`src/rtl/grf_mp.sv`:
```
// rtl/grf_mp.sv - multi-port register file with dual write ports, write-through bypass and pending scoreboard
//
// Ports:
//   clk, reset           clock; asynchronous active-low reset clears registers, pending bits, pend_cnt
//   rd_addr / rd_data    NRD packed read ports, combinational with bypass from both write ports
//   rd_pend              per read port: registered pending bit of the addressed register
//   we0/wa0/wd0/pc0      write port 0 (WB stage)
//   we1/wa1/wd1/pc1      write port 1 (late writer, younger than port 0)
//   claim_en/claim_addr  mark a register pending at issue of a multi-cycle producer
//   pend_cnt             registered number of pending registers
module grf_mp #(
  parameter int DATA_W   = 32,
  parameter int ADDR_W   = 5,
  parameter int NRD      = 2,
  parameter int ZERO_REG = 1,
  parameter int TRACE    = 1
) (
  input  logic                  clk,
  input  logic                  reset,
  input  logic [NRD*ADDR_W-1:0] rd_addr,
  output logic [NRD*DATA_W-1:0] rd_data,
  output logic [NRD-1:0]        rd_pend,
  input  logic                  we0,
  input  logic [ADDR_W-1:0]     wa0,
  input  logic [DATA_W-1:0]     wd0,
  input  logic [31:0]           pc0,
  input  logic                  we1,
  input  logic [ADDR_W-1:0]     wa1,
  input  logic [DATA_W-1:0]     wd1,
  input  logic [31:0]           pc1,
  input  logic                  claim_en,
  input  logic [ADDR_W-1:0]     claim_addr,
  output logic [ADDR_W:0]       pend_cnt
);
  localparam int DEPTH = 2**ADDR_W;
  localparam int CW    = ADDR_W + 1;
  localparam bit ZR    = (ZERO_REG != 0);

  logic [DATA_W-1:0] regs [DEPTH];
  logic [DEPTH-1:0]  pend;
  logic [DEPTH-1:0]  pend_next;
  logic [CW-1:0]     cnt_next;
  logic              eff0;
  logic              eff1;
  logic              win0;
  logic              claim_eff;

  // Gating with reset keeps the bypass paths quiet while the array is held clear.
  assign eff0      = reset && we0 && !(ZR && wa0 == '0);
  assign eff1      = reset && we1 && !(ZR && wa1 == '0);
  // Port 1 is younger: on a same-address collision port 0 is dropped entirely.
  assign win0      = eff0 && !(eff1 && wa1 == wa0);
  assign claim_eff = claim_en && !(ZR && claim_addr == '0);

  // Claim is applied last so a same-cycle write cannot erase a younger producer's claim.
  always_comb begin
    pend_next = pend;
    if (eff0) pend_next[wa0] = 1'b0;
    if (eff1) pend_next[wa1] = 1'b0;
    if (claim_eff) pend_next[claim_addr] = 1'b1;
    cnt_next = '0;
    for (int i = 0; i < DEPTH; i++) cnt_next = cnt_next + CW'(pend_next[i]);
  end

  always_ff @(posedge clk or negedge reset) begin
    if (!reset) begin
      for (int i = 0; i < DEPTH; i++) regs[i] <= '0;
      pend     <= '0;
      pend_cnt <= '0;
    end else begin
      if (win0) regs[wa0] <= wd0;
      if (eff1) regs[wa1] <= wd1;
      pend     <= pend_next;
      pend_cnt <= cnt_next;
    end
  end

  for (genvar k = 0; k < NRD; k++) begin : g_rd
    logic [ADDR_W-1:0] a;
    assign a = rd_addr[k*ADDR_W +: ADDR_W];
    assign rd_data[k*DATA_W +: DATA_W] = (ZR && a == '0)      ? '0  :
                                         (eff1 && wa1 == a)   ? wd1 :
                                         (eff0 && wa0 == a)   ? wd0 :
                                                                regs[a];
    // Registered bit only; the hazard unit folds in the bypass itself.
    assign rd_pend[k] = pend[a];
  end

  logic unused_pc;
  assign unused_pc = ^{pc0, pc1};

  if (TRACE != 0) begin : g_trace
`ifndef SYNTHESIS
    always @(posedge clk) begin
      if (reset) begin
        if (win0) $display("%0t@%h: $%0d <= %h", $time, pc0, wa0, wd0);
        if (eff1) $display("%0t@%h: $%0d <= %h", $time, pc1, wa1, wd1);
      end
    end
`endif
  end

endmodule

```
`config.mk`:
```
export PLATFORM = asap7
export DESIGN_NAME = grf_mp
export DESIGN_NICKNAME = d
export VERILOG_FILES = /design/src/rtl/grf_mp.sv
export SDC_FILE = /design/constraint.sdc
export NUM_CORES = 2
export LEC_CHECK = 0
export ABC_AREA = 0
export BUFFER_PORTS_ARGS = -buffer_cell BUFx4_ASAP7_75t_R
export CAP_MARGIN = 15
export CELL_PAD_IN_SITES_DETAIL_PLACEMENT = 1
export CELL_PAD_IN_SITES_GLOBAL_PLACEMENT = 1
export CORE_ASPECT_RATIO = 0.9
export CORE_MARGIN = 1
export CORE_UTILIZATION = 52
export CORNER = TC
export CTS_BUF_LIST = BUFx8_ASAP7_75t_R
export DETAILED_ROUTE_END_ITERATION = 8
export GPL_ROUTABILITY_DRIVEN = 0
export PLACE_DENSITY = 0.81
export SETUP_SLACK_MARGIN = 50.0
export SYNTH_ARGS = -nofsm -noshare
export SYNTH_HDL_FRONTEND = slang
export SYNTH_SLANG_ARGS = --single-unit
export TNS_END_PERCENT = 5
```
`constraint.sdc`:
```
# times in ps, capacitances in fF
create_clock -name clk -period 1200 [get_ports clk]
set_input_delay 300 -clock clk [delete_from_list [all_inputs] [get_ports clk]]
set_output_delay 300 -clock clk [all_outputs]
set_load 10 [all_outputs]
```
Word level (Yosys, flattened, before mapping)
Index checks and enable logic that the tools add are counted.
- flip-flop bits (word level): 1062
- output and inout port bits: 72
- word-level logic and storage cells: 151
- input port bits: 158
- $add $sub $neg: 31
- reductions and logical operators: 25
- order comparisons: 14
- mux-type cells: 33
- bitwise gates (word level): 9
- equal/unequal tests: 5
- operator list (cell ; number):
    bitwise mux 1024 bit ; 2
    two-way mux 1024 bit ; 2
    two-way mux 32 bit ; 15
    binary-select mux 32 bit (select 5 bit) ; 2
    demux 32 bit (select 5 bit) ; 2
    adder 6 x 1 -> 6 bit ; 26
    AND 32 bit ; 2
    NOT 32 bit ; 2
    OR 32 bit ; 1
    less-than comparator 5 x 6 -> 1 bit, second input constant ; 5
    equality test 5 bit ; 5
    logical NOT 5 bit ; 5
    >= comparator 6 bit, second input constant ; 4
    NOT 5 -> 6 bit ; 4
    logical AND 1 bit ; 16
    demux 1 bit (select 5 bit) ; 3
    >= comparator 5 x 1 -> 1 bit, second input constant ; 3
    less-than comparator 6 x 1 -> 1 bit, second input constant ; 2
    binary-select mux 1 bit (select 5 bit) ; 2
    adder 5 x 1 -> 6 bit ; 1
    adder 4 x 1 -> 5 bit ; 1
    two-way mux 1 bit ; 5
    adder 3 x 1 -> 4 bit ; 1
    logical NOT 1 bit ; 4
    2 further kinds ; 2

Depth between registers and ports, before layout
- word-level depth: 42
- mapped depth: 27
- depth with buffers taken out: 25

Worst setup path before layout
No wires, ideal clock.
- kind: in2reg
- from: in reset
- to: reg pend_cnt[3]
- arrival: 1109.2 ps
- path buffers: 2
- setup time: 18.9 ps
- data required time: 1181.1 ps
- slack: 71.9 ps
- stages on the path: 25
- cells stage by stage: BUFx3 NAND2x1 OR4x1 INVx1 AND3x1 AOI21x1 BUFx2 AO32x1 FAx1 INVx1 FAx1 INVx1 FAx1 INVx1 FAx1 INVx1 FAx1 INVx1 FAx1 INVx1 FAx1 FAx1 XNOR2x2 XNOR2x2 XNOR2x2
- elaborated cells between the ends (all ways): 40
- those cells by class: 31 x add/sub; 3 x mux; 2 x bitwise; 4 x reduce/logical
- RTL lines (element ; RTL line ; source):
    from (decl) ; 19 ; input logic reset,
    logical AND 1 bit (2 in a row) ; 49 ; assign eff0 = reset && we0 && !(ZR && wa0 == '0);
    two-way mux 32 bit ; 58 ; if (eff0) pend_next[wa0] = 1'b0;
    AND 32 bit (no line) ; -- ;
    two-way mux 32 bit * ; 59 ; if (eff1) pend_next[wa1] = 1'b0;
    OR 32 bit (no line) ; -- ;
    two-way mux 32 bit * ; 60 ; if (claim_eff) pend_next[claim_addr] = 1'b1;
    net pend_next[19] ; 41 ; logic [DEPTH-1:0] pend_next;
    adder 6 x 1 -> 6 bit * (13 in a row) ; 62 ; for (int i = 0; i < DEPTH; i++) cnt_next = cnt_next + CW'(pend_next[i]);
    net cnt_next[3] ; 42 ; logic [CW-1:0] cnt_next;
    to (signal assigned) ; 74 ; pend_cnt <= cnt_next;
    to (decl) ; 33 ; output logic [ADDR_W:0] pend_cnt
Mark *: on every way through the listed nets, which the timed path passes. The rest lies on a longest branch.

Worst setup path after layout
- from: in rd_addr[1]
- to: out rd_data[1]
- word-level cells in the longest chain between the ends: 7
- elaborated cells between the ends (all ways): 12
- those cells by class: 2 x eq/ne; 6 x mux; 1 x bitwise; 3 x reduce/logical
- ends and longest elaborated chain (element ; RTL line ; source):
    from (decl) ; 20 ; input logic [NRD*ADDR_W-1:0] rd_addr,
    NOT 5 -> 6 bit (implied by the code) ; 84 ; regs[a];
    binary-select mux 32 bit (select 5 bit) ; 84 ;
    two-way mux 32 bit (implied by the code) (2 in a row) ; 84 ;
    two-way mux 32 bit ; 83 ; (eff0 && wa0 == a) ? wd0 :
    two-way mux 32 bit ; 82 ; (eff1 && wa1 == a) ? wd1 :
    two-way mux 32 bit * ; 81 ; assign rd_data[k*DATA_W +: DATA_W] = (ZR && a == '0) ? '0 :
    to (decl) ; 21 ; output logic [NRD*DATA_W-1:0] rd_data,
Every way passes the cells marked *; elsewhere a longest branch is shown, timed or not. The select of a mux whose other input is x is not followed.

==> flow_metrics.py <==
metrics = {
    "clock_network": {
        "ctsHtreeMaxLevel": 4,
        "cts.path.max_buffers": 3,
        "holdBufCountCts": 0,
        "worstSkewPairLatency_ps": 113,
        "clkSlewWorstSetupHoldPaths_ps": 15,
        "clkSinkCount": 1029,
        "cts_root_buf": "BUFx8",
        "cts_tree": "done",
        "cts_buffers": 134,
        "cts_setup_buffers": 0,
        "cts_resized": 0,
    },
    "pwr": {
        "powerDensity_nw_per_um2": 3730,
        "power_mw": 4.21,
        "seq_power_share": 0.366,
        "vdd_drop_max_mv": 5.87,
        "switchingPower_mw": 1.51,
        "p_clk_frac": 0.215,
        "p_leak_nw": 737,
        "combPwrFrac": 0.419,
        "internal_power_mw": 2.70,
        "sw_frac_of_total": 0.359,
    },
    "final_layout": {
        "ff_latch_area_um2": 390,
        "fin_nets": 8841,
        "fillCellCount": 14300,
        "num_antenna_cells": 0,
        "multi_input_area_um2": 576,
        "layout-drive-gt1-share": 0.299,
        "fin_area_um2": 1130,
        "area_delta_synth_final_pct": 4.31,
    },
    "hold_path": {
        "hold_class": "register to register",
        "hp-start": "regs[991]",
        "min_to": "regs[991]",
        "hold_depth": 1,
    },
    "yosys": {
        "synth_top_area_cell": "DFFASRHQNx1",
        "ys_types": 46,
        "yosys_warnings": 1,
        "synthAdderAreaFrac": 0.00465,
        "synth_commonest_cells": "DFFASRHQNx1, OA211x2, NAND2x1",
        "synthTopCellsByArea": "DFFASRHQNx1, OA211x2, NAND2x1",
        "synth_comb_area_leader": "compound AO/OA/AOI/OAI gates",
        "synth-xor-area-share": 0.00445,
        "yosysSeqAreaShare": 0.361,
        "avgSynthCellArea_um2": 0.133,
        "synth_compound_area_frac": 0.310,
        "synth_area_um2": 1080,
        "synth_cells": 8124,
        "ys_ff_latch": 1029,
        "synth.most_common_cell": "DFFASRHQNx1",
        "synth.top_cell.area_share": 0.361,
        "synthSimpleGateAreaFrac": 0.214,
        "synth_flop_cell": "DFFASRHQNx1",
        "ys_async_sr_fraction": 1.00,
    },
    "sta": {
        "fin_skew_ps": 5.38,
        "hold_viol_final": 0,
        "clock.fmax_mhz": 854,
        "rsz0062_at_grt": "false",
        "setup_viol": 0,
        "period_minus_slack_ps": 1171,
        "worst_slew_pin_slew_ps": 347,
        "fin_crit_sh": 0.976,
        "max_slew_margin": -0.0854,
        "tns_ps": 0,
        "report.final.slew_viol_count": 89,
    },
    "worst_setup_path": {
        "critical_path_arrival_ps": 871,
        "cp-start-kind": "primary input",
        "crit_start": "rd_addr[1]",
        "rrSetupSlack_ps": 429,
        "ff2ff_path_depth": 21,
        "path_class": "primary input to output port",
        "cp.required_ps": 900,
        "cp-end-kind": "output port",
        "critPathMaxFanout": 54,
        "reg2reg_to": "pend_cnt[3]",
        "r2r_start": "pend[7]",
    },
    "floorplan": {
        "core_area_um2": 2060,
        "die_h_um": 45.3,
        "io_pins": 230,
        "core.rowCount": 159,
        "start_util": 0.525,
        "die_area_um2": 2270,
        "fp.dieW_um": 50.1,
    },
    "run": {
        "cap_violations": 0,
    },
    "route": {
        "final_antenna_net_count": 0,
        "vias": 96800,
        "dr.pass1.iters": 6,
        "drc": 0,
        "routed_wl_mm": 42.8,
        "avgViaCountPerCell": 10.6,
        "drtIter0Drc": 4471,
        "wire_per_inst_um": 4.68,
    },
    "place": {
        "post-dp-hpwl_mm": 24.3,
        "port_buffers": 165,
        "placedInstanceArea_um2": 1090,
    },
    "outcome": {
        "violations": "max-slew violations",
        "outcome": "finished with violations",
    },
    "grt": {
        "grt_overflow": 0,
        "grt.total_usage": 0.217,
        "grt_pass1_wl_mm": 58.0,
        "grt_max_degree": 106,
        "grt_pass1_vias": 83000,
    },
}
## flip-flops by register name, summed over array words and instances, names as in the netlist
name / cells
pend: 31
pend_cnt: 6
regs: 992
## per-stage QoR
stage / hold WS (ps) / utilization / setup WS (ps) / instances
detailed placement: 58.6 / 0.531 / 46.3 / 8921
floorplan: 56.0 / - / 71.9 / 9152
global placement: 59.5 / 0.531 / 38.0 / 8921
global route: 60.8 / 0.547 / 50.5 / 9149
CTS: 58.5 / 0.547 / 65.5 / 9149
finish: 59.1 / 0.547 / 29.3 / 9149
## final cells by class
class / count / area share
multi-input combinational: 5346 / 0.510
sequential: 1029 / 0.346
tie: 1029 / 0.0399
timing repair buffer: 369 / 0.0345
inverter: 750 / 0.0293
clock buffer: 176 / 0.0273
tap: 398 / 0.0103
clock inverter: 52 / 0.00224
## logic make-up (layout without fill, tap and decap cells)
kind of cell / after synthesis / count (layout)
other: 1 / 1029
XOR/XNOR: 30 / 30
adder cells (fa/ha/maj): 25 / 25
AO/OA/AOI/OAI: 2685 / 2685
buffers and inverters: 1748 / 1347
AND/OR/NAND/NOR: 2606 / 2606
flip-flops: 1029 / 1029
## per-layer routing
layer	vias to the layer above	part of all wire	wire length (µm)	track usage
M1	29400	-	-	-
M2	52800	0.26	11000	0.466
M3	12800	0.46	19800	0.427
M4	1643	0.23	9830	0.118
M5	91	0.047	2000	0.0612
M6	13	0.0025	106	0.00130
M7	-	0.00098	42	0.00175
## power groups by stage
| stage | logic (mW) | registers, mW | clock network [mW] |
|---|---|---|---|
| 2_1_floorplan | 1.53 | 1.52 | 0 |
| 3_3_place_gp | 1.71 | 1.55 | 0 |
| 3_5_place_dp | 1.73 | 1.55 | 0 |
| 4_1_cts | 1.74 | 1.54 | 0.892 |
| 5_1_grt | 1.83 | 1.55 | 0.931 |
| 6_report | 1.76 | 1.54 | 0.904 |
## worst max-delay path, cell delays in order
cell     delay [ps]
BUFx6f           37
INVx4            76
AND2x2           93
OA211x2          93
OR4x1            47
AND3x1           33
OR3x1            36
OA211x2          37
BUFx4            37
## how the worst max path moves through the flow
stage,to,slack (ps),cells past startpoint
final,rd_data[1],29,9
after global routing,rd_data[15],51,9
after CTS,rd_data[17],65,9
after detailed placement,pend_cnt[3],46,23
after global placement,pend_cnt[4],38,24
after floorplan,pend_cnt[3],72,25
## layout by cell type, fill, tap and decap left out, types with 23 or more instances in the layout
cell	Yosys	routed
OA21x2	357	357
FAx1	24	24
AND4x1	23	23
BUFx3	61	145
DFFASRHQNx1	1029	1029
AO221x1	324	324
AO221x2	308	308
TIEHIx1	1	1029
OR3x1	291	291
BUFx6f	24	55
OR4x1	126	126
AND3x1	304	304
AND2x2	64	64
BUFx8	0	176
AO32x1	79	79
OR2x2	70	70
AO21x1	342	341
AO22x1	31	31
NAND2x1	954	954
AO222x2	186	186
OA211x2	969	969
INVx1	747	781
BUFx4	0	160
NOR2x1	751	751
Note: power is estimated with default switching activity, not from simulation.
